The PDK used here is ASAP7 with modified .lib files: the timing, capacitance and power values were changed, while the .lef, .gds and wire RC files are unchanged. All results below are for the modified .lib, and differ from what the original PDK gives.

===== src/rtl/timer_irq_src.sv =====
// timer_irq_src: memory-mapped down-counting timer that drives one CP0 hwint bit.
// Define TIMER_PRESCALE_EN to add the CTRL[8+PSC_W-1:8] prescaler field.
module timer_irq_src #(
  parameter logic [31:0] PRID_VAL = 32'h17230002,
  parameter int unsigned PSC_W    = 8
) (
  input  logic        clk,
  input  logic        clr_n,
  input  logic [1:0]  a,
  input  logic        we,
  input  logic [31:0] wdbus,
  output logic [31:0] rd,
  output logic        irq
);
  // state | meaning
  // IDLE  | stopped, waiting for CTRL.EN
  // LOAD  | COUNT <= PRESET
  // CNT   | counting down toward zero
  // INT   | terminal count reached; one-shot stops, auto-reload restarts

  typedef enum logic [1:0] {S_IDLE, S_LOAD, S_CNT, S_INT} state_e;

  if (PSC_W < 1 || PSC_W > 24) begin : g_psc_w_check
    $error("PSC_W must fit inside CTRL[31:8]");
  end

  state_e      state_q, state_d;
  logic        en_q, en_d;
  logic [1:0]  mode_q, mode_d;
  logic        im_q, im_d;
  logic [31:0] preset_q, preset_d;
  logic [31:0] count_q, count_d;
  logic        irq_pend_q, irq_pend_d;
  logic        wr_ctrl, wr_preset, tick, pend_set, pend_hw_clr;
  logic [31:0] ctrl_rd;
`ifdef TIMER_PRESCALE_EN
  logic [PSC_W-1:0] psc_q, psc_d, pcnt_q, pcnt_d;
`endif

  always_comb begin
    wr_ctrl     = we && (a == 2'd0);
    wr_preset   = we && (a == 2'd1);
    state_d     = state_q;
    en_d        = en_q;
    mode_d      = mode_q;
    im_d        = im_q;
    preset_d    = preset_q;
    count_d     = count_q;
    pend_set    = 1'b0;
    pend_hw_clr = 1'b0;
    tick        = 1'b1;
`ifdef TIMER_PRESCALE_EN
    psc_d  = psc_q;
    pcnt_d = '0;
    tick   = (pcnt_q == psc_q);
    if (state_q == S_CNT && en_q && !tick)
      pcnt_d = pcnt_q + {{(PSC_W-1){1'b0}}, 1'b1};
`endif

    case (state_q)
      S_IDLE: if (en_q) state_d = S_LOAD;
      S_LOAD: begin
        if (en_q) begin
          count_d = preset_q;
          state_d = S_CNT;
        end else begin
          state_d = S_IDLE;
        end
      end
      S_CNT: begin
        if (!en_q) begin
          state_d = S_IDLE;
        end else if (tick) begin
          if (count_q > 32'd1) begin
            count_d = count_q - 32'd1;
          end else begin
            count_d  = 32'd0;
            pend_set = 1'b1;
            state_d  = S_INT;
          end
        end
      end
      S_INT: begin
        if (mode_q == 2'd1) begin
          pend_hw_clr = 1'b1;
          state_d     = S_LOAD;
        end else begin
          en_d    = 1'b0;
          state_d = S_IDLE;
        end
      end
      default: state_d = S_IDLE;
    endcase

    // Software CTRL writes override the hardware EN clear in INT.
    if (wr_ctrl) begin
      en_d   = wdbus[0];
      mode_d = wdbus[2:1];
      im_d   = wdbus[3];
`ifdef TIMER_PRESCALE_EN
      psc_d  = wdbus[8 +: PSC_W];
`endif
    end
    if (wr_preset) preset_d = wdbus;

    if (pend_set)                                   irq_pend_d = 1'b1;
    else if (wr_ctrl || wr_preset || pend_hw_clr)   irq_pend_d = 1'b0;
    else                                            irq_pend_d = irq_pend_q;
  end

  always_ff @(posedge clk or negedge clr_n) begin
    if (!clr_n) begin
      state_q    <= S_IDLE;
      en_q       <= 1'b0;
      mode_q     <= 2'd0;
      im_q       <= 1'b0;
      preset_q   <= 32'd0;
      count_q    <= 32'd0;
      irq_pend_q <= 1'b0;
`ifdef TIMER_PRESCALE_EN
      psc_q      <= '0;
      pcnt_q     <= '0;
`endif
    end else begin
      state_q    <= state_d;
      en_q       <= en_d;
      mode_q     <= mode_d;
      im_q       <= im_d;
      preset_q   <= preset_d;
      count_q    <= count_d;
      irq_pend_q <= irq_pend_d;
`ifdef TIMER_PRESCALE_EN
      psc_q      <= psc_d;
      pcnt_q     <= pcnt_d;
`endif
    end
  end

  always_comb begin
    ctrl_rd      = 32'd0;
    ctrl_rd[0]   = en_q;
    ctrl_rd[2:1] = mode_q;
    ctrl_rd[3]   = im_q;
`ifdef TIMER_PRESCALE_EN
    ctrl_rd[8 +: PSC_W] = psc_q;
`endif
    case (a)
      2'd0:    rd = ctrl_rd;
      2'd1:    rd = preset_q;
      2'd2:    rd = count_q;
      default: rd = PRID_VAL;
    endcase
  end

  assign irq = irq_pend_q & im_q;

endmodule


===== config.mk =====
export PLATFORM = asap7
export DESIGN_NAME = timer_irq_src
export DESIGN_NICKNAME = d
export VERILOG_FILES = /design/src/rtl/timer_irq_src.sv
export SDC_FILE = /design/constraint.sdc
export NUM_CORES = 1
export LEC_CHECK = 0
export BUFFER_PORTS_ARGS = -buffer_cell BUFx2_ASAP7_75t_R
export CELL_PAD_IN_SITES_DETAIL_PLACEMENT = 1
export CELL_PAD_IN_SITES_GLOBAL_PLACEMENT = 2
export CORE_UTILIZATION = 43
export CORNER = WC
export DETAILED_ROUTE_END_ITERATION = 7
export PLACE_DENSITY = 0.95
export SKIP_LAST_GASP = 1
export SYNTH_ARGS = -nofsm -noshare
export SYNTH_HDL_FRONTEND = slang
export SYNTH_SLANG_ARGS = --single-unit
export WC_NLDM_LIB_FILES = /design/modified/asap7sc7p5t_AO_RVT_SS_nldm_211120.lib /design/modified/asap7sc7p5t_INVBUF_RVT_SS_nldm_220122.lib /design/modified/asap7sc7p5t_OA_RVT_SS_nldm_211120.lib /design/modified/asap7sc7p5t_SIMPLE_RVT_SS_nldm_211120.lib /design/modified/asap7sc7p5t_SEQ_RVT_SS_nldm_220123.lib

===== constraint.sdc =====
# times in ps, capacitances in fF
create_clock -name clk -period 717 [get_ports clk]
set_input_delay 35.85 -clock clk [delete_from_list [all_inputs] [get_ports clk]]
set_output_delay 35.85 -clock clk [all_outputs]
set_load 1 [all_outputs]

===== asap7_excerpts/config.mk =====
# Some lines of asap7/config.mk
# The design's config.mk overrides what is set with ?=.
export DONT_USE_CELLS          = *x1p*_ASAP7* *xp*_ASAP7*
export DONT_USE_CELLS          += SDF* ICG*
export IO_PLACER_H             ?= M4
export IO_PLACER_V             ?= M5
export PLACE_DENSITY ?= 0.60
export MIN_ROUTING_LAYER       ?= M2
export MIN_CLK_ROUTING_LAYER   ?= M4
export MAX_ROUTING_LAYER       ?= M7

===== asap7_excerpts/tech.lef =====
# Some lines of asap7/lef/asap7_tech_1x_201209.lef
LAYER M1
  TYPE ROUTING ;
  DIRECTION VERTICAL ;
  PITCH 0.036 ;
  WIDTH 0.018 ;
END M1
LAYER M2
  TYPE ROUTING ;
  DIRECTION HORIZONTAL ;
  WIDTH 0.018 ;
  PITCH 0.045 0.036 ;
END M2
LAYER M3
  TYPE ROUTING ;
  DIRECTION VERTICAL ;
  PITCH 0.036 ;
  WIDTH 0.018 ;
END M3
LAYER M4
  TYPE ROUTING ;
  DIRECTION HORIZONTAL ;
  PITCH 0.048 ;
  WIDTH 0.024 ;
END M4
LAYER M5
  TYPE ROUTING ;
  DIRECTION VERTICAL ;
  PITCH 0.048 ;
  WIDTH 0.024 ;
END M5
LAYER M6
  TYPE ROUTING ;
  DIRECTION HORIZONTAL ;
  PITCH 0.064 ;
  WIDTH 0.032 ;
END M6
LAYER M7
  TYPE ROUTING ;
  DIRECTION VERTICAL ;
  PITCH 0.064 ;
  WIDTH 0.032 ;
  TYPE ROUTING ;
  DIRECTION VERTICAL ;
END M7
# Some lines of asap7/lef/asap7sc7p5t_28_R_1x_220121a.lef
SITE asap7sc7p5t
  CLASS CORE ;
  SIZE 0.054 BY 0.270 ;
END asap7sc7p5t

===== asap7_excerpts/setRC.tcl =====
# Some lines of asap7/setRC.tcl
# kohm/um and fF/um, for estimates until the routed wires are extracted.
set_layer_rc -layer M2 -resistance 4.62311E-02 -capacitance 1.84542E-01
set_layer_rc -layer M3 -resistance 3.63251E-02 -capacitance 1.53955E-01
set_layer_rc -layer M4 -resistance 2.03083E-02 -capacitance 1.89434E-01
set_layer_rc -layer M5 -resistance 1.93005E-02 -capacitance 1.71593E-01
set_layer_rc -layer M6 -resistance 1.18619E-02 -capacitance 1.76146E-01
set_layer_rc -layer M7 -resistance 1.25311E-02 -capacitance 1.47030E-01
set_wire_rc -signal -resistance 3.23151E-02 -capacitance 1.73323E-01
set_wire_rc -clock -resistance 5.13971E-02 -capacitance 1.44549E-01

===== asap7_excerpts/modified/cells.lib =====
/* modified .lib: these are not the original PDK's values */
/* An excerpt, not the whole library; the values are the modified ones that the flow read. It holds,
   for a selection of cell families, the type with the most total area after synthesis of the first
   run. Some cells of the worst setup path after layout of the first run are included. Some of that
   path's arcs have their delay table, with only the index points near the path's slews and loads.
   Of an arc's conditions, only those that set its delay on the path are kept. Further tables are
   examples, with their first few index points only. Units and nominal conditions, the same in each
   file, are given once. Other cells, attributes and tables are omitted. */
/* /design/modified/asap7sc7p5t_AO_RVT_SS_nldm_211120.lib (modified) */
library (asap7sc7p5t_AO_RVT_SS_nldm_211120) {
  delay_model : table_lookup;
  capacitive_load_unit (1,ff);
  leakage_power_unit : "1pW";
  time_unit : "1ps";
  voltage_unit : "1V";
  nom_voltage : 0.63;
  lu_table_template (delay_template_7x7_x1) {
    variable_1 : input_net_transition;
    variable_2 : total_output_net_capacitance;
  }
  power_lut_template (power_template_7x7_x1) {
    variable_1 : input_transition_time;
    variable_2 : total_output_net_capacitance;
  }
  cell (AO21x1_ASAP7_75t_R) {
    area : 0.08748;
    leakage_power () {
      value : 2297.62;
    }
    pin (Y) {
      direction : output;
      function : "(A1 * A2) + (B)";
      max_capacitance : 46.08;
      timing () {
        related_pin : "A1";
        timing_sense : positive_unate;
        timing_type : combinational;
        cell_rise (delay_template_7x7_x1) {
          index_1 ("5, 10");
          index_2 ("0.72, 1.44");
          values ( \
            "17.6619, 21.4202", \
            "18.5657, 22.3263" \
          );
        }
      }
      internal_power () {
        related_pin : "B";
        when : "(!A1 * !A2)";
        rise_power (power_template_7x7_x1) {
          index_1 ("5, 10, 20");
          index_2 ("0.72, 1.44, 2.88");
          values ( \
            "0.0561458, 0.0579877, 0.0593953", \
            "0.0545195, 0.0564326, 0.0579732", \
            "0.0515292, 0.053222, 0.0551387" \
          );
        }
      }
    }
    pin (A1) {
      direction : input;
      capacitance : 0.442475;
    }
    pin (A2) {
      direction : input;
      capacitance : 0.454297;
    }
    pin (B) {
      direction : input;
      capacitance : 0.455061;
    }
  }
}
/* /design/modified/asap7sc7p5t_INVBUF_RVT_SS_nldm_220122.lib (modified) */
library (asap7sc7p5t_INVBUF_RVT_SS_nldm_211120) {
  lu_table_template (delay_template_7x7_x1) {
    variable_1 : input_net_transition;
    variable_2 : total_output_net_capacitance;
  }
  cell (BUFx2_ASAP7_75t_R) {
    area : 0.0729;
    leakage_power () {
      value : 2734.55;
    }
    pin (Y) {
      direction : output;
      function : "A";
      max_capacitance : 92.16;
    }
    pin (A) {
      direction : input;
      capacitance : 0.49637;
    }
  }
  cell (BUFx3_ASAP7_75t_R) {
    area : 0.08748;
    pin (Y) {
      direction : output;
      function : "A";
      max_capacitance : 92.16;
      timing () {
        related_pin : "A";
        timing_sense : positive_unate;
        timing_type : combinational;
        cell_rise (delay_template_7x7_x1) {
          index_1 ("80, 160");
          index_2 ("11.52, 23.04");
          values ( \
            "46.9421, 64.2714", \
            "56.7709, 74.1937" \
          );
        }
      }
    }
    pin (A) {
      direction : input;
      capacitance : 0.575953;
    }
  }
  cell (INVx1_ASAP7_75t_R) {
    area : 0.04374;
    leakage_power () {
      value : 1336.53;
    }
    pin (Y) {
      direction : output;
      function : "!A";
      max_capacitance : 46.08;
    }
    pin (A) {
      direction : input;
      capacitance : 0.486163;
    }
  }
  cell (INVx2_ASAP7_75t_R) {
    area : 0.05832;
    pin (Y) {
      direction : output;
      function : "!A";
      max_capacitance : 92.16;
      timing () {
        related_pin : "A";
        timing_sense : negative_unate;
        timing_type : combinational;
        cell_rise (delay_template_7x7_x1) {
          index_1 ("20, 40");
          index_2 ("11.52, 23.04");
          values ( \
            "56.9001, 101.54", \
            "65.9468, 110.592" \
          );
        }
      }
    }
    pin (A) {
      direction : input;
      capacitance : 0.931862;
    }
  }
}
/* /design/modified/asap7sc7p5t_OA_RVT_SS_nldm_211120.lib (modified) */
library (asap7sc7p5t_OA_RVT_SS_nldm_211120) {
  lu_table_template (delay_template_7x7_x1) {
    variable_1 : input_net_transition;
    variable_2 : total_output_net_capacitance;
  }
  cell (OA211x2_ASAP7_75t_R) {
    area : 0.11664;
    pin (Y) {
      direction : output;
      function : "(A1 * B * C) + (A2 * B * C)";
      max_capacitance : 92.16;
      timing () {
        related_pin : "A2";
        timing_sense : positive_unate;
        timing_type : combinational;
        cell_rise (delay_template_7x7_x1) {
          index_1 ("20, 40");
          index_2 ("1.44, 2.88, 5.76");
          values ( \
            "49.8492, 57.6188, 70.6865", \
            "57.3877, 65.1366, 78.1951" \
          );
        }
      }
    }
    pin (A1) {
      direction : input;
      capacitance : 0.316763;
    }
    pin (A2) {
      direction : input;
      capacitance : 0.336982;
    }
    pin (B) {
      direction : input;
      capacitance : 0.255459;
    }
    pin (C) {
      direction : input;
      capacitance : 0.262609;
    }
  }
  cell (OAI22x1_ASAP7_75t_R) {
    area : 0.1458;
    leakage_power () {
      value : 4866.44;
    }
    pin (Y) {
      direction : output;
      function : "(!A1 * !A2) + (!B1 * !B2)";
      max_capacitance : 46.08;
    }
    pin (A1) {
      direction : input;
      capacitance : 0.690461;
    }
    pin (A2) {
      direction : input;
      capacitance : 0.787353;
    }
    pin (B1) {
      direction : input;
      capacitance : 0.630122;
    }
    pin (B2) {
      direction : input;
      capacitance : 0.726929;
    }
  }
}
/* /design/modified/asap7sc7p5t_SIMPLE_RVT_SS_nldm_211120.lib (modified) */
library (asap7sc7p5t_SIMPLE_RVT_SS_nldm_211120) {
  lu_table_template (delay_template_7x7_x1) {
    variable_1 : input_net_transition;
    variable_2 : total_output_net_capacitance;
  }
  power_lut_template (power_template_7x7_x1) {
    variable_1 : input_transition_time;
    variable_2 : total_output_net_capacitance;
  }
  cell (AND4x1_ASAP7_75t_R) {
    area : 0.10206;
    leakage_power () {
      value : 3472.33;
    }
    pin (Y) {
      direction : output;
      function : "(A * B * C * D)";
      max_capacitance : 46.08;
      timing () {
        related_pin : "B";
        timing_sense : positive_unate;
        timing_type : combinational;
        cell_rise (delay_template_7x7_x1) {
          index_1 ("40, 80, 160");
          index_2 ("0.72, 1.44, 2.88");
          values ( \
            "45.406, 51.3331, 61.41", \
            "52.9597, 59.1139, 69.444", \
            "64.58, 70.8513, 81.3593" \
          );
        }
      }
      internal_power () {
        related_pin : "D";
        rise_power (power_template_7x7_x1) {
          index_1 ("5, 10");
          index_2 ("0.72, 1.44");
          values ( \
            "0.0491574, 0.0505179", \
            "0.0480486, 0.0492809" \
          );
        }
      }
    }
    pin (A) {
      direction : input;
      capacitance : 0.508816;
    }
    pin (B) {
      direction : input;
      capacitance : 0.470066;
    }
    pin (C) {
      direction : input;
      capacitance : 0.466724;
    }
    pin (D) {
      direction : input;
      capacitance : 0.484363;
    }
  }
  cell (NAND2x1_ASAP7_75t_R) {
    area : 0.08748;
    leakage_power () {
      value : 1427.86;
    }
    pin (Y) {
      direction : output;
      function : "(!A) + (!B)";
      max_capacitance : 46.08;
      timing () {
        related_pin : "B";
        timing_sense : negative_unate;
        timing_type : combinational;
        cell_fall (delay_template_7x7_x1) {
          index_1 ("20, 40");
          index_2 ("1.44, 2.88");
          values ( \
            "14.0302, 19.1749", \
            "18.3549, 24.7794" \
          );
        }
      }
    }
    pin (A) {
      direction : input;
      capacitance : 0.767666;
    }
    pin (B) {
      direction : input;
      capacitance : 0.767289;
    }
  }
  cell (NOR2x1_ASAP7_75t_R) {
    area : 0.08748;
    leakage_power () {
      value : 1582.46;
    }
    pin (Y) {
      direction : output;
      function : "(!A * !B)";
      max_capacitance : 46.08;
      timing () {
        related_pin : "A";
        timing_sense : negative_unate;
        timing_type : combinational;
        cell_rise (delay_template_7x7_x1) {
          index_1 ("5, 10");
          index_2 ("0.72, 1.44");
          values ( \
            "13.2475, 17.6651", \
            "14.798, 19.2483" \
          );
        }
      }
    }
    pin (A) {
      direction : input;
      capacitance : 0.940205;
    }
    pin (B) {
      direction : input;
      capacitance : 0.955654;
    }
  }
  cell (OR2x2_ASAP7_75t_R) {
    area : 0.08748;
    pin (Y) {
      direction : output;
      function : "(A) + (B)";
      max_capacitance : 92.16;
      timing () {
        related_pin : "A";
        timing_sense : positive_unate;
        timing_type : combinational;
        cell_rise (delay_template_7x7_x1) {
          index_1 ("20, 40");
          index_2 ("1.44, 2.88");
          values ( \
            "23.712, 27.6875", \
            "29.0411, 32.9916" \
          );
        }
      }
    }
    pin (A) {
      direction : input;
      capacitance : 0.345315;
    }
    pin (B) {
      direction : input;
      capacitance : 0.355379;
    }
  }
  cell (OR3x1_ASAP7_75t_R) {
    area : 0.08748;
    leakage_power () {
      value : 2018.92;
    }
    pin (Y) {
      direction : output;
      function : "(A) + (B) + (C)";
      max_capacitance : 46.08;
    }
    pin (A) {
      direction : input;
      capacitance : 0.400901;
    }
    pin (B) {
      direction : input;
      capacitance : 0.372959;
    }
    pin (C) {
      direction : input;
      capacitance : 0.37334;
    }
  }
  cell (TIEHIx1_ASAP7_75t_R) {
    area : 0.04374;
    leakage_power () {
      value : 1.48965;
    }
    pin (H) {
      direction : output;
      function : "1";
    }
  }
  cell (XOR2x2_ASAP7_75t_R) {
    area : 0.16038;
    leakage_power () {
      value : 5101.87;
    }
    pin (Y) {
      direction : output;
      function : "(A * !B) + (!A * B)";
      max_capacitance : 92.16;
      timing () {
        related_pin : "A";
        timing_sense : negative_unate;
        timing_type : combinational;
        when : "B";
        cell_rise (delay_template_7x7_x1) {
          index_1 ("80, 160, 320");
          index_2 ("1.44, 2.88");
          values ( \
            "52.721, 57.3872", \
            "62.4507, 67.1234", \
            "75.7724, 80.4952" \
          );
        }
      }
    }
    pin (A) {
      direction : input;
      capacitance : 0.813365;
    }
    pin (B) {
      direction : input;
      capacitance : 0.86511;
    }
  }
}
/* /design/modified/asap7sc7p5t_SEQ_RVT_SS_nldm_220123.lib (modified) */
library (asap7sc7p5t_SEQ_RVT_SS_nldm_220123) {
  lu_table_template (delay_template_7x7) {
    variable_1 : input_net_transition;
    variable_2 : total_output_net_capacitance;
  }
  power_lut_template (passive_power_template_7x1) {
    variable_1 : input_transition_time;
  }
  cell (DFFASRHQNx1_ASAP7_75t_R) {
    area : 0.37908;
    leakage_power () {
      value : 7007.68;
    }
    pin (QN) {
      direction : output;
      function : "IQN";
      max_capacitance : 46.08;
      timing () {
        related_pin : "CLK";
        timing_sense : non_unate;
        timing_type : rising_edge;
        cell_fall (delay_template_7x7) {
          index_1 ("10, 20, 40, 80");
          index_2 ("11.52, 23.04");
          values ( \
            "106.522, 145.444", \
            "108.982, 147.947", \
            "113.629, 152.581", \
            "121.052, 159.969" \
          );
        }
      }
    }
    pin (CLK) {
      direction : input;
      capacitance : 0.438322;
      internal_power () {
        when : "(!D * !RESETN * !SETN * !QN)";
        rise_power (passive_power_template_7x1) {
          index_1 ("5, 10");
          values ( \
            "0.222881, 0.221231" \
          );
        }
      }
    }
    pin (D) {
      direction : input;
      capacitance : 0.533089;
    }
    pin (RESETN) {
      direction : input;
      capacitance : 0.711065;
    }
    pin (SETN) {
      direction : input;
      capacitance : 1.03667;
    }
    ff (IQN,IQNN) {
      clear : "!SETN";
      clocked_on : "CLK";
      next_state : "!D";
      preset : "!RESETN";
    }
  }
}

The following results are with the modified .lib, not the original.
# == After elaboration in Yosys (flattened, before gate mapping) ==
# Index checks and enable logic that the tools add are counted.
# op_classes
multipliers,0
magnitude_cmp,1
n_reduce_logical,12
n_addsub,1
bitwise,1
muxes,21
eq_ne,11
n_div,0
n_shift,0
# ops
operator,count
32-bit 2-to-1 mux,3
32-bit case mux with 3 select lines,1
32-bit case mux with 2 select lines,1
"32-bit by 1-bit > comparator with 1-bit output, second input constant",1
"32-bit by 1-bit subtractor with 32-bit output, second input constant",1
1-bit 2-to-1 mux,11
2-bit 2-to-1 mux,4
"2-bit inequality test, second input constant",4
2-bit case mux with 4 select lines,1
"2-bit by 1-bit == test with 1-bit output, second input constant",3
"2-bit == test, second input constant",3
2-bit nonzero test,3
2-bit zero test,2
2-bit AND reduction,2
"3-bit inequality test, second input constant",1
3-bit AND reduction,1
1-bit logical AND,2
1-bit logical OR,2
1-bit bitwise AND,1
# totals
output_inout_bits,33
mem_bits_rw,0
rom_bits,0
elab_cells,54
regBits,71
input_bits,37
latchBits,0
memories,0

# == Logic depth before layout (Yosys ltp) ==
# Gate-level depths: netlist of the first run.
# depth
word_depth,6
depth_mapped,10

# == Worst setup path after synthesis of the first run ==
# Ideal clock, no wire load.
# synth_timing
path_type,reg-to-reg
from,reg count_q[1]
to,reg count_q[26]
n_path_buf,1
stages_incl_launch_ff,7
synth_period_minus_slack_ps,359.2
slack_ps,357.8
setup_ps,22.3
arrival_time_ps,336.9
path_cell_list,DFFASRHQNx1 > AND4x1 > BUFx6f > AND3x4 > AND5x1 > AND5x1 > AO211x2
# synth_via
elab_chain_cells,4
word_cells_on_any_way,5
cone_classes,1 x add/sub; 1 x order compare; 3 x mux
# synth_lines
item,line,text
from (decl),32,"logic [31:0] count_q, count_d;"
from (signal assigned),130,count_q <= count_d;
32-bit by 1-bit subtractor with 32-bit output or 32-bit by 1-bit > comparator with 1-bit output (tied branches),"75, 74",
32-bit 2-to-1 mux (*),74,if (count_q > 32'd1) begin
32-bit 2-to-1 mux (*),71,if (!en_q) begin
32-bit case mux with 2 select lines (*),60,case (state_q)
# Mark *: on every way between the ends. The rest lies on a longest branch, timed or not. The select of a mux whose other input is x is not followed.
# A chain may end at the register's enable or synchronous reset.

# == Worst setup path after layout of the first run ==
# layout_timing
from,reg state_q[0]
to,reg count_q[18]
# layout_via
elab_chain_cells,3
word_cells_on_any_way,7
cone_classes,4 x eq/ne; 1 x mux; 2 x reduce/logical
# layout_lines
item,line,text
from (decl),27,"state_e state_q, state_d;"
from (signal assigned),125,state_q <= state_d;
2-bit by 1-bit == test with 1-bit output or 2-bit == test (tied branches),60,
2-bit inequality test (no source line) or 2-bit nonzero test (tied branches),n/a,
3-bit AND reduction (no source line),n/a,
# Several ways; a longest one is shown, not always the timed one.

# == Cells and area after synthesis of the first run, for the excerpt's cell types ==
# synth_cell_usage
cell_type,count,total_area_um2
DFFASRHQNx1,71,26.915
AO21x1,49,4.287
AND4x1,40,4.082
OAI22x1,28,4.082
BUFx2,53,3.864
NOR2x1,43,3.762
OR3x1,23,2.012
NAND2x1,16,1.400
OR2x2,15,1.312
INVx1,29,1.268
OA211x2,10,1.166
BUFx3,6,0.525
XOR2x2,2,0.321
INVx2,2,0.117
TIEHIx1,1,0.044
other types (23),151,19.129
total,539,74.285

# == Cell delays on the worst setup path of the routed design of the first run ==
# Loads are pin plus wire capacitance. Wire resistance can move a delay away from a plain table lookup.
# layout_launch
path_type,reg-to-reg
launch_clock_arrival_ps,62.5
# layout_arcs
cell_type,arc,edge_in_out,wire_delay_in_ps,input_slew_ps,fanout,load_cap_fF,cell_delay_ps,t_out_ps
DFFASRHQNx1,CLK->QN,rise->fall,0.0,23.7,31,20.58,137.4,199.9
XOR2x2,A->Y,fall->rise,6.1,164.3,3,2.16,65.1,271.1
NAND2x1,B->Y,rise->fall,0.2,23.0,2,1.60,15.2,286.5
INVx2,A->Y,fall->rise,0.0,21.6,19,13.14,61.7,348.3
BUFx3,A->Y,rise->rise,0.3,124.1,26,17.26,55.2,403.7
AND4x1,B->Y,rise->rise,12.4,77.7,1,0.52,50.8,466.9
OA211x2,A2->Y,rise->rise,0.0,20.3,1,0.50,44.9,511.8
OR2x2,A->Y,rise->rise,0.0,24.1,1,0.83,23.1,534.9
# layout_path_end
arrival_time_ps,535.0
t_required_ps,759.1
slack_ps,224.1

The following results are with the modified .lib, not the original.
==> results of run 1 <==
## Yosys cell counts, types with 2 or more instances
master / n / share of area
DFFASRHQNx1_ASAP7_75t_R: 71 / 0.36
BUFx2_ASAP7_75t_R: 53 / 0.052
AO21x1_ASAP7_75t_R: 49 / 0.058
NOR2x1_ASAP7_75t_R: 43 / 0.051
AND4x1_ASAP7_75t_R: 40 / 0.055
INVx1_ASAP7_75t_R: 29 / 0.017
OAI22x1_ASAP7_75t_R: 28 / 0.055
AND3x1_ASAP7_75t_R: 25 / 0.029
OR3x1_ASAP7_75t_R: 23 / 0.027
OAI21x1_ASAP7_75t_R: 20 / 0.031
AND2x2_ASAP7_75t_R: 17 / 0.020
NAND2x1_ASAP7_75t_R: 16 / 0.019
OR2x2_ASAP7_75t_R: 15 / 0.018
OA21x2_ASAP7_75t_R: 13 / 0.018
AND5x1_ASAP7_75t_R: 10 / 0.016
OA211x2_ASAP7_75t_R: 10 / 0.016
AOI21x1_ASAP7_75t_R: 8 / 0.013
OA31x2_ASAP7_75t_R: 8 / 0.024
OR4x1_ASAP7_75t_R: 7 / 0.0096
BUFx3_ASAP7_75t_R: 6 / 0.0071
BUFx6f_ASAP7_75t_R: 6 / 0.012
NAND3x1_ASAP7_75t_R: 6 / 0.013
AO31x2_ASAP7_75t_R: 5 / 0.016
AO32x1_ASAP7_75t_R: 5 / 0.0079
AO211x2_ASAP7_75t_R: 4 / 0.013
AO221x1_ASAP7_75t_R: 4 / 0.0079
AO22x1_ASAP7_75t_R: 3 / 0.0053
AND3x4_ASAP7_75t_R: 2 / 0.0055
INVx2_ASAP7_75t_R: 2 / 0.0016
NOR3x1_ASAP7_75t_R: 2 / 0.0043
XOR2x2_ASAP7_75t_R: 2 / 0.0043
## per-stage QoR
stage          instances  cell area (um2)   util  worst slack [ps]
3_3_place_gp         713             80.2  0.474               247
3_5_place_dp         713             80.2  0.474               239
5_1_grt              762             84.9  0.501               212
6_report             762             84.9  0.501               224
4_1_cts              762             84.9  0.501               235
2_1_floorplan        609             77.3      -               358
## worst max-delay path, cell delays in order (launching register included)
cell and delay (ps):
DFFASRHQNx1_ASAP7_75t_R 137, XOR2x2_ASAP7_75t_R 65, NAND2x1_ASAP7_75t_R 15, INVx2_ASAP7_75t_R 62, BUFx3_ASAP7_75t_R 55, AND4x1_ASAP7_75t_R 51
OA211x2_ASAP7_75t_R 45, OR2x2_ASAP7_75t_R 23
## how the worst max path moves through the flow
stage / slack [ps] / cells after the start / to / start
2_1_floorplan: 358 / 6 / count_q[26] / count_q[1]
3_3_place_gp: 247 / 5 / rd[1] / a[0]
3_5_place_dp: 239 / 7 / count_q[18] / state_q[0]
4_1_cts: 235 / 7 / count_q[18] / state_q[0]
5_1_grt: 212 / 7 / count_q[18] / state_q[0]
6_report: 224 / 7 / count_q[18] / state_q[0]
## layout make-up
cell class	count	area, um2
clock buffers	12	1.91
multi-input cells	370	40.6
repair buffers	107	7.87
fillers	1166	84.5
flip-flops and latches	71	26.9
clock inverters	4	0.306
tie cells	71	3.11
inverters	31	1.39
well taps	96	2.80
## metal layers
metal / up-vias / wire length, um
M5: 0 / 45
M1: 2117 / -
M3: 380 / 942
M2: 3262 / 682
M6: 0 / 0
M4: 55 / 180
M7: - / 0
## kinds of logic after synthesis
logic type	after synthesis
and+or+nand+nor	208
xor gates and xnor gates	3
AOI/OAI and AO/OA	159
buffers and inverters	97
DFF	71
other	1
## sequential cells by signal, indices dropped and copies added, names as in the netlist
| signal | count |
|---|---|
| count_q | 32 |
| state_q | 2 |
| irq_pend_q | 1 |
| mode_q | 2 |
| en_q | 1 |
| im_q | 1 |
| preset_q | 32 |
## power by group
| part | switching (W) | internal (W) |
|---|---|---|
| Sequential | 0.0000520 | 0.000121 |
| Combinational | 0.000106 | 0.0000869 |
| Clock | 0.0000345 | 0.0000487 |
| Total | 0.000193 | 0.000257 |
==> flow_summary.rst, run 1 <==
.. list-table::
   :header-rows: 1

   * - Metric
     - Value
   * - Run status
     - completed
   * - Overall via count from detail_route
     - between 5000 and 6000
   * - Adder-cell share of the synthesized area
     - 0
   * - Hold/Removal Path Class
     - in -> reg
   * - Synth Warn #
     - 1
   * - Synthesized area per cell
     - between 0.1 and 0.15 um2
   * - Maximum VDD drop
     - between 1500 and 2000 uV
   * - Placeable core region
     - 169 um2
   * - Power Density
     - 5310 nW/um2
   * - Final total negative setup slack
     - 0 ps
   * - Total power draw
     - ~0.00045 W
   * - Clk Latency, worst-skew pair
     - 64 ps
   * - Combinational family with the most area after synthesis
     - simple AND/OR/NAND/NOR gates
   * - Required time of the critical path
     - around 760 ps
   * - Number of instances resized during post-cts repair
     - 0
   * - Length of the first detailed-routing pass in iterations
     - 4
   * - Number of post-CTS setup repair buffers
     - 0
   * - Signal arrival time at the worst endpoint
     - roughly 530 ps
   * - Commonest non-fill, non-tap cell in the layout
     - BUFx2_ASAP7_75t_R
   * - Count of final hold-check violations
     - 0
   * - GRT M4 Usage
     - 0.0291
   * - I/O pin total
     - 70
   * - Worst Path Class, Setup
     - reg -> reg
   * - Hold-critical path endpoint
     - irq_pend_q
   * - Number of standard cells after synthesis
     - about 540
   * - Number of cells on the worst reg-to-reg path
     - 7
   * - DRC violation total after the first TritonRoute iteration
     - 186
   * - LEAKAGE
     - 1450 nW
   * - H-Tree Depth
     - 3
   * - Clock buffers created by TritonCTS
     - 9
   * - Detail-routed via count per cell
     - 7.63
   * - Final setup vio count
     - 0
   * - Seq/Total Area, Yosys
     - 0.362
   * - Clock tree from TritonCTS
     - built
   * - Via count of the first global-routing pass
     - approximately 5500
   * - Final critical-path share of the clock period
     - 0.688
   * - Post-synthesis async set-or-reset flop share
     - 1.00
   * - Maximum number of pins on one net before global-route repair
     - 48
   * - Peak-usage layer in the global routing report
     - M2
   * - Worst-case clock buffer depth
     - 2
   * - M3 layer usage reported by global route
     - 0.208
   * - Critical Path Sink Type
     - flop
   * - Chip Width
     - about 15 um
   * - Simple logic cell fraction of the synthesized area
     - 0.273
   * - Routability congestion estimate from global placement
     - around 0.55
   * - Minimum clock period
     - 493 ps
   * - Share of final-layout standard cells stronger than drive strength 1
     - 0.306
   * - Reg-to-reg setup timing slack
     - 224 ps
   * - Reg-to-reg critical path endpoint
     - count_q[18]
   * - Initial Utilization
     - 0.439
   * - Kind of launch point of the worst setup path
     - flop
   * - Max-cap violations
     - 0
   * - Worst-case clock skew
     - 4.97 ps
   * - Fin Hold WS
     - about 5.8 ps
   * - Compound-Gate Fraction of Synth Area
     - 0.267
   * - M2 capacity usage during global routing
     - 0.225
   * - Final routed DRC violation total
     - 0
   * - Commonest cells after routing, fill and taps aside
     - BUFx2_ASAP7_75t_R, DFFASRHQNx1_ASAP7_75t_R, TIEHIx1_ASAP7_75t_R, AO21x1_ASAP7_75t_R, NOR2x1_ASAP7_75t_R
   * - Share of the synthesized netlist area taken by xor and xnor gates
     - 0.00648
   * - Cell area after synthesis
     - around 74 um2
   * - Unrepaired setup endpoints after global routing
     - false
   * - Clock-pin transition on the worst setup and hold timing paths
     - 24 ps
   * - Hold_sp
     - we
   * - Fmax
     - slightly above 2000 MHz
   * - Cell at the root of the clock tree
     - BUFx4_ASAP7_75t_R
   * - Actual transition at the worst max-transition pin
     - 299 ps
   * - Total of flip-flops plus latches after synthesis
     - between 70 and 80
   * - Number of hold-repair buffers added at the cts stage
     - 33
   * - Clock sink count
     - between 70 and 80
   * - Wire length of the first global-routing pass
     - 2880 um
   * - Total overflow reported by the global router
     - 0
   * - Die outline area
     - between 200 and 250 um2
   * - Wire length per cell
     - 2.43 um
   * - NumNets Final
     - 698
   * - Half-perimeter wire length after placement
     - roughly 1300 um
   * - Cell variety after synth
     - 38
   * - Total GRT Usage
     - 0.0995
   * - P&R area growth vs syn
     - 14.2%
   * - Startpoint of the most critical register-to-register path
     - state_q[0]
   * - Antenna-violating nets left
     - 0
   * - Die boundary height
     - ~15 um
   * - Relative slew margins
     - 0.0654
   * - Min-Delay Path Depth
     - 3
   * - Row cnt
     - 48
   * - Most common flop cell mapped by yosys
     - DFFASRHQNx1_ASAP7_75t_R
   * - Number of max-slew violations in the final report
     - 0
   * - Port Buf Inserts
     - a little under 70
   * - Wire length reported by the detailed router
     - around 1800 um
   * - Critical path peak fanout
     - 31
   * - Antenna Cells
     - 0
(Power assumes the default switching activity.)
==> run 2: changes to the inputs <==
--- a/config.mk
+++ b/config.mk
@@ -8,10 +8,10 @@
 export BUFFER_PORTS_ARGS = -buffer_cell BUFx2_ASAP7_75t_R
 export CELL_PAD_IN_SITES_DETAIL_PLACEMENT = 1
 export CELL_PAD_IN_SITES_GLOBAL_PLACEMENT = 2
-export CORE_UTILIZATION = 43
+export CORE_UTILIZATION = 36
 export CORNER = WC
 export DETAILED_ROUTE_END_ITERATION = 7
-export PLACE_DENSITY = 0.95
+export PLACE_DENSITY = 0.87
 export SKIP_LAST_GASP = 1
 export SYNTH_ARGS = -nofsm -noshare
 export SYNTH_HDL_FRONTEND = slang
==> constraint.sdc (replaced) <==
# times in ps, capacitances in fF
create_clock -name clk -period 410 [get_ports clk]
set_input_delay 20.5 -clock clk [delete_from_list [all_inputs] [get_ports clk]]
set_output_delay 20.5 -clock clk [all_outputs]
set_load 1 [all_outputs]
The following results are with the modified .lib, not the original.
==> flow_summary.rst, run 2 (synthesized netlist as in run 1, its figures left out) <==
.. list-table::
   :header-rows: 1

   * - Metric
     - Value
   * - Final cell utilization of the core
     - 0.449 (-0.0525)
   * - Clk Latency, worst-skew pair
     - 63 ps (about the same)
   * - Maximum VDD drop
     - 2970 uV (+68%)
   * - Port Buf Inserts
     - 69 (unchanged)
   * - Run status
     - completed
   * - Power Density
     - 9130 nW/um2 (+72%)
   * - Initial Utilization
     - 0.370 (-0.0689)
   * - Maximum number of pins on one net before global-route repair
     - 72 (+50%)
   * - Cell at the root of the clock tree
     - BUFx4_ASAP7_75t_R
   * - Minimum clock period
     - 373 ps (-120 ps)
   * - Final critical-path share of the clock period
     - 0.910 (+0.223)
   * - Wire length per cell
     - 2.33 um (-3.9%)
   * - Antenna Cells
     - 0 (unchanged)
   * - Area taken by multi-input logic gates
     - 40.6 um2 (unchanged)
   * - Final setup vio count
     - 0 (unchanged)
   * - Clock power frac
     - 0.152 (-0.033)
   * - Share of final-layout standard cells stronger than drive strength 1
     - 0.369 (+0.0625)
   * - Commonest non-fill, non-tap cell in the layout
     - BUFx2_ASAP7_75t_R
   * - Registers with the most flip-flops
     - count_q x32, preset_q x32
   * - Fmax
     - 2680 MHz (+32%)
   * - Clock tree from TritonCTS
     - built
   * - Final routed DRC violation total
     - 0 (unchanged)
   * - Combinational group share of total power
     - 0.531 (+0.101)
   * - Half-perimeter wire length after placement
     - 1400 um (+8.7%)
   * - Signal arrival time at the worst endpoint
     - 415 ps (-120 ps)
   * - Length of the first detailed-routing pass in iterations
     - 4 (unchanged)
   * - Critical Path Sink Type
     - flop
   * - Number of post-CTS setup repair buffers
     - 0 (unchanged)
   * - Worst-case clock skew
     - 4.34 ps (-0.636 ps)
   * - Crit path setup slack, layout
     - 36.9 ps (-187 ps)
   * - Instance count after placement with tap cells included
     - 756 (+6.0%)
   * - Count of placed standard cells in the final layout, fillers left out
     - 836 (+9.7%)
   * - Wire length reported by the detailed router
     - 1950 um (+5.4%)
   * - Die outline area
     - 268 um2 (+17%)
   * - Wire length of the first global-routing pass
     - 3050 um (+6.0%)
   * - Antenna-violating nets left
     - 0 (unchanged)
   * - Total area of sequential cells
     - 26.9 um2 (unchanged)
   * - Total overflow reported by the global router
     - 0 (unchanged)
   * - Worst-case clock buffer depth
     - 2 (unchanged)
   * - I/O pin total
     - 70 (unchanged)
   * - Row cnt
     - 52 (+8.3%)
   * - Via count of the first global-routing pass
     - 5816 (+5.9%)
   * - Proportion of total power due to net switching
     - 0.424 (-0.00353)
   * - Max-cap violations
     - 0 (unchanged)
   * - Power share of the sequential group
     - 0.317 (-0.068)
   * - Critical path peak fanout
     - 8 (-74%)
   * - Unrepaired setup endpoints after global routing
     - false
   * - Clock sink count
     - 71 (unchanged)
   * - Overall via count from detail_route
     - 6068 (+4.4%)
   * - Internal power
     - 0.000473 W (+84%)
   * - LEAKAGE
     - 1560 nW (+8.2%)
   * - Hold/Removal Path Class
     - in -> reg
   * - Clock-pin transition on the worst setup and hold timing paths
     - 25 ps (about the same)
   * - Total GRT Usage
     - 0.0896 (-0.00984)
   * - Chip Width
     - 16.4 um (+8.1%)
   * - Final total negative setup slack
     - 0 ps (unchanged)
   * - Routability congestion estimate from global placement
     - 0.588 (+7.5%)
   * - Placeable core region
     - 201 um2 (+19%)
   * - Total power draw
     - 0.000822 W (+82%)
   * - Die boundary height
     - 16.4 um (+8.1%)
   * - Relative slew margins
     - 0.237 (+0.171)
   * - Detail-routed via count per cell
     - 7.26 (-4.9%)
   * - NumNets Final
     - 765 (+9.6%)
   * - Switching power of the nets
     - 0.000348 W (+81%)
   * - Actual transition at the worst max-transition pin
     - 244 ps (-54.8 ps)
   * - DRC violation total after the first TritonRoute iteration
     - 144 (-23%)
   * - Clock buffers created by TritonCTS
     - 9 (unchanged)
   * - H-Tree Depth
     - 3 (unchanged)
   * - Number of fillers in the final layout
     - 1343 (+15%)
   * - Kind of launch point of the worst setup path
     - flop
   * - P&R area growth vs syn
     - 21.3%
   * - Worst Path Class, Setup
     - reg -> reg
   * - Count of final hold-check violations
     - 0 (unchanged)
   * - Commonest cells after routing, fill and taps aside
     - BUFx2_ASAP7_75t_R, DFFASRHQNx1_ASAP7_75t_R, TIEHIx1_ASAP7_75t_R, AO21x1_ASAP7_75t_R, NOR2x1_ASAP7_75t_R
   * - Pre-CTS worst setup slack
     - 42.7 ps (-197 ps)
   * - Required time of the critical path
     - 452 ps (-307 ps)
   * - Number of max-slew violations in the final report
     - 0 (unchanged)
[run 2: cell count changes in the layout (fill, tap and decap cells not counted), sizes merged]
cell	before	now
INV	35	34
BUF	119	186
[run 2: metal layers]
layer | track usage | wire (um) | part of all wire | vias up
M4 | 0.0230 | 164 | 0.084 | 66
M2 | 0.201 | 717 | 0.37 | 3387
M5 | 0.0204 | 53 | 0.027 | 0
M3 | 0.190 | 1010 | 0.52 | 365
M6 | 0 | 0 | 0 | 0
M7 | 0 | 0 | 0 | -
M1 | - | - | - | 2250
[run 2: power by group through the flow]
stage               sequential (W)  combinational [W]  clock, W
floorplan                 0.000259           0.000358         0
global placement          0.000262           0.000419         0
detailed placement        0.000263           0.000426         0
CTS                       0.000260           0.000436  0.000125
global route              0.000264           0.000461  0.000131
finish                    0.000261           0.000437  0.000125
[run 2: path summary, 6_finish.rpt]
check                             from           end  slack [ps]  depth (start not counted)
min in group asynchronous        clr_n  preset_q[10]          26                          2
min reg2reg                count_q[31]   count_q[31]          78                          2
max                        count_q[10]   count_q[27]          37                          5
max in group asynchronous        clr_n  preset_q[27]         334                          2
max reg2reg                count_q[10]   count_q[27]          37                          5
min                                 we    irq_pend_q           8                          4
[run 2: metrics by stage]
step / hold WS [ps] / cell area (um2)
5_1_grt: 5.88 / 90.1
4_1_cts: 5.56 / 90.1
2_1_floorplan: 1.57 / 77.3
3_3_place_gp: 45.6 / 83.6
6_report: 8.47 / 90.1
3_5_place_dp: 45.9 / 83.6
[run 2: repair_timing]
| item | in CTS | in global routing |
|---|---|---|
| endpoints found under the hold margin | 37 | 0 |
| hold buffers | 65 | 0 |
| gates resized for setup | 0 | 0 |
[run 2: layout make-up]
cell class / count / share of cell area
Inverter: 31 / 0.0154
Tie cell: 71 / 0.0345
Sequential cell: 71 / 0.299
Timing Repair Buffer: 174 / 0.148
Clock buffer: 12 / 0.0176
Tap cell: 104 / 0.0337
Multi-Input combinational cell: 370 / 0.450
Clock inverter: 3 / 0.00227
[run 2: worst max-delay path, cell delays in order (launching register included)]
cell                     delay, ps
DFFASRHQNx1_ASAP7_75t_R         82
AND3x4_ASAP7_75t_R              52
AND5x1_ASAP7_75t_R              79
AND3x1_ASAP7_75t_R              52
AND5x1_ASAP7_75t_R              59
AO211x2_ASAP7_75t_R             26
==> run 3: changes to the inputs <==
--- a/config.mk
+++ b/config.mk
@@ -11,7 +11,8 @@
 export CORE_UTILIZATION = 36
 export CORNER = WC
 export DETAILED_ROUTE_END_ITERATION = 7
-export PLACE_DENSITY = 0.87
+export GPL_TIMING_DRIVEN = 0
+export PLACE_DENSITY_LB_ADDON = 0.15
 export SKIP_LAST_GASP = 1
 export SYNTH_ARGS = -nofsm -noshare
 export SYNTH_HDL_FRONTEND = slang
The following results are with the modified .lib, not the original.
==> flow_summary.rst, run 3 (synthesized netlist as in run 1, its figures left out) <==
.. list-table::
   :header-rows: 1

   * - Metric
     - Value
   * - Length of the first detailed-routing pass in iterations
     - 3 (-1)
   * - Bufs and invs on worst path
     - 1 (+1)
   * - Number of max-slew violations in the final report
     - 0 (unchanged)
   * - Final critical-path share of the clock period
     - 0.972 (+0.0623)
   * - Initial Utilization
     - 0.370 (unchanged)
   * - Final total negative setup slack
     - 0 ps (unchanged)
   * - Crit path setup slack, layout
     - 11.3 ps (-25.5 ps)
   * - H-Tree Depth
     - 3 (unchanged)
   * - Final routed DRC violation total
     - 0 (unchanged)
   * - Kind of launch point of the worst setup path
     - flop
   * - Critical path's most frequent cell
     - AND5x1_ASAP7_75t_R
   * - Number of fillers in the final layout
     - 1386 (+3.2%)
   * - Unrepaired setup endpoints after global routing
     - false
   * - Slowest stage cell on the critical path
     - DFFASRHQNx1_ASAP7_75t_R
   * - Count of final hold-check violations
     - 0 (unchanged)
   * - NumNets Final
     - 799 (+4.4%)
   * - Run status
     - completed
   * - Share of final-layout standard cells stronger than drive strength 1
     - 0.399 (+0.0301)
   * - Max-cap violations
     - 0 (unchanged)
   * - Worst Path Class, Setup
     - reg -> reg
   * - Placeable core region
     - 201 um2 (unchanged)
   * - Area taken by multi-input logic gates
     - 40.6 um2 (+0.14%)
   * - Required time of the critical path
     - 454 ps (+2 ps)
   * - WL M2
     - 948 um (+32%)
   * - Row cnt
     - 52 (unchanged)
   * - Reg-to-reg setup timing slack
     - 11 ps (-26 ps)
   * - I/O pin total
     - 70 (unchanged)
   * - Hold_sp
     - we
   * - Clock-pin transition on the worst setup and hold timing paths
     - 27 ps (+3 ps)
   * - Total overflow reported by the global router
     - 0 (unchanged)
   * - Actual transition at the worst max-transition pin
     - 170 ps (-74.7 ps)
   * - Fmax
     - 2510 MHz (-6.4%)
   * - Antenna Cells
     - 0 (unchanged)
   * - Clock sink count
     - 71 (unchanged)
   * - Fin Hold WS
     - 5.55 ps (-2.92 ps)
   * - Clock buffers created by TritonCTS
     - 9 (unchanged)
   * - Minimum clock period
     - 399 ps (+25.5 ps)
   * - Maximum VDD drop
     - 2230 uV (-25%)
   * - Peak per-stage delay on the critical path
     - 83 ps (about the same)
   * - Final cell utilization of the core
     - 0.461 (+0.0126)
   * - Antenna-violating nets left
     - 0 (unchanged)
   * - Die outline area
     - 268 um2 (unchanged)
   * - Relative slew margins
     - 0.470 (+0.234)
   * - Wire length per cell
     - 2.60 um (+12%)
   * - Signal arrival time at the worst endpoint
     - 443 ps (+28 ps)
   * - Clk Latency, worst-skew pair
     - 64 ps (about the same)
   * - Overall via count from detail_route
     - 6297 (+3.8%)
   * - Half-perimeter wire length after placement
     - 1630 um (+16%)
   * - Critical path peak fanout
     - 10 (+2)
   * - Critical Path Sink Type
     - flop
   * - Registers with the most flip-flops
     - count_q x32, preset_q x32
   * - Startpoint of the most critical register-to-register path
     - count_q[1]
   * - Worst-case clock skew
     - 5.28 ps (+0.944 ps)
   * - DRC violation total after the first TritonRoute iteration
     - 166 (+15%)
   * - Die boundary height
     - 16.4 um (unchanged)
   * - Hold/Removal Path Class
     - in -> reg
   * - Maximum number of pins on one net before global-route repair
     - 39 (-46%)
   * - Chip Width
     - 16.4 um (unchanged)
   * - Via count of the first global-routing pass
     - 6040 (+3.9%)
   * - Port Buf Inserts
     - 69 (unchanged)
   * - Cell at the root of the clock tree
     - BUFx4_ASAP7_75t_R
   * - Power Density
     - 9130 nW/um2 (about the same)
   * - LEAKAGE
     - 1630 nW (+4.3%)
   * - Worst setup path startpoint
     - count_q[1]
   * - Total area of sequential cells
     - 26.9 um2 (unchanged)
   * - Clock tree from TritonCTS
     - built
   * - Commonest cells after routing, fill and taps aside
     - BUFx2_ASAP7_75t_R, DFFASRHQNx1_ASAP7_75t_R, TIEHIx1_ASAP7_75t_R, AO21x1_ASAP7_75t_R, NOR2x1_ASAP7_75t_R
   * - Largest delay share family, worst path
     - simple AND/OR/NAND/NOR gates
   * - Commonest non-fill, non-tap cell in the layout
     - BUFx2_ASAP7_75t_R
   * - Final setup vio count
     - 0 (unchanged)
   * - Routability congestion estimate from global placement
     - 0.586 (-0.37%)
   * - Routed wire length on M4
     - 136 um (-17%)
   * - Total GRT Usage
     - 0.103 (+0.0136)
   * - Detail-routed via count per cell
     - 7.23 (-0.40%)
   * - Wire length of the first global-routing pass
     - 3390 um (+11%)
   * - Pre-CTS worst setup slack
     - -35.6 ps (-78.2 ps)
   * - Wire length reported by the detailed router
     - 2270 um (+16%)
   * - M3 wire len
     - 1120 um (+11%)
   * - P&R area growth vs syn
     - 24.7%
   * - Worst-case clock buffer depth
     - 2 (unchanged)
   * - Critical path cell sequence
     - AND4x1 > BUFx6f > AND3x4 > AND5x1 > AND5x1 > AO211x2
==> run 3: cell type report <==
| class | instances | area share |
|---|---|---|
| buffer | 66 | 0.0581 |
| clock buffer | 10 | 0.0112 |
| inverter | 31 | 0.0153 |
| multi-input combinational | 370 | 0.438 |
| tap | 104 | 0.0327 |
| sequential | 71 | 0.290 |
| timing repair buffer | 142 | 0.115 |
| tie | 71 | 0.0335 |
| clock inverter | 6 | 0.00551 |
==> run 3: worst register-to-register path, stage delays in order, from the launching register on <==
cell,delay (ps)
DFFASRHQNx1_ASAP7_75t_R,83
AND4x1_ASAP7_75t_R,70
BUFx6f_ASAP7_75t_R,31
AND3x4_ASAP7_75t_R,41
AND5x1_ASAP7_75t_R,67
AND5x1_ASAP7_75t_R,62
AO211x2_ASAP7_75t_R,26
==> run 3: timing repair <==
| action | in CTS | in global routing |
|---|---|---|
| resized for setup | 3 | 0 |
| hold buffers | 70 | 0 |
| setup buffers | 0 | 2 |
| setup endpoints to repair | 24 | 5 |
| hold endpoints to repair | 68 | 0 |
==> run 3: final timing paths <==
path                          endpoint  cells past startpoint
setup / recovery           count_q[26]                      6
hold / removal              irq_pend_q                      4
setup reg to reg           count_q[26]                      6
hold reg to reg            count_q[12]                      2
max in group asynchronous   count_q[0]                      5
min in group asynchronous   count_q[9]                      5
==> run 3: per-layer routing <==
| metal | part of all wire | track usage | vias to the layer above |
|---|---|---|---|
| M7 | 0 | 0 | - |
| M2 | 0.42 | 0.245 | 3598 |
| M6 | 0 | 0 | 0 |
| M5 | 0.026 | 0.0250 | 0 |
| M1 | - | - | 2319 |
| M4 | 0.060 | 0.0193 | 59 |
| M3 | 0.49 | 0.213 | 321 |
==> run 3: through the flow <==
step / std cells / cell area, um2 / total power, W
after floorplan: 609 / 77.3 / 0.000617
after global placement: 782 / 85.4 / 0.000715
after detailed placement: 783 / 85.7 / 0.000720
after CTS: 869 / 92.5 / 0.000841
after global routing: 871 / 92.7 / 0.000877
final: 871 / 92.7 / 0.000846
==> run 3: where the power goes <==
group | leakage [nW] | switching (W) | total [W] | internal, W
Clock | 39.6 | 0.0000638 | 0.000107 | 0.0000432
Combinational | 1310 | 0.000250 | 0.000466 | 0.000215
Sequential | 278 | 0.0000600 | 0.000272 | 0.000212
Total | 1630 | 0.000374 | 0.000846 | 0.000470
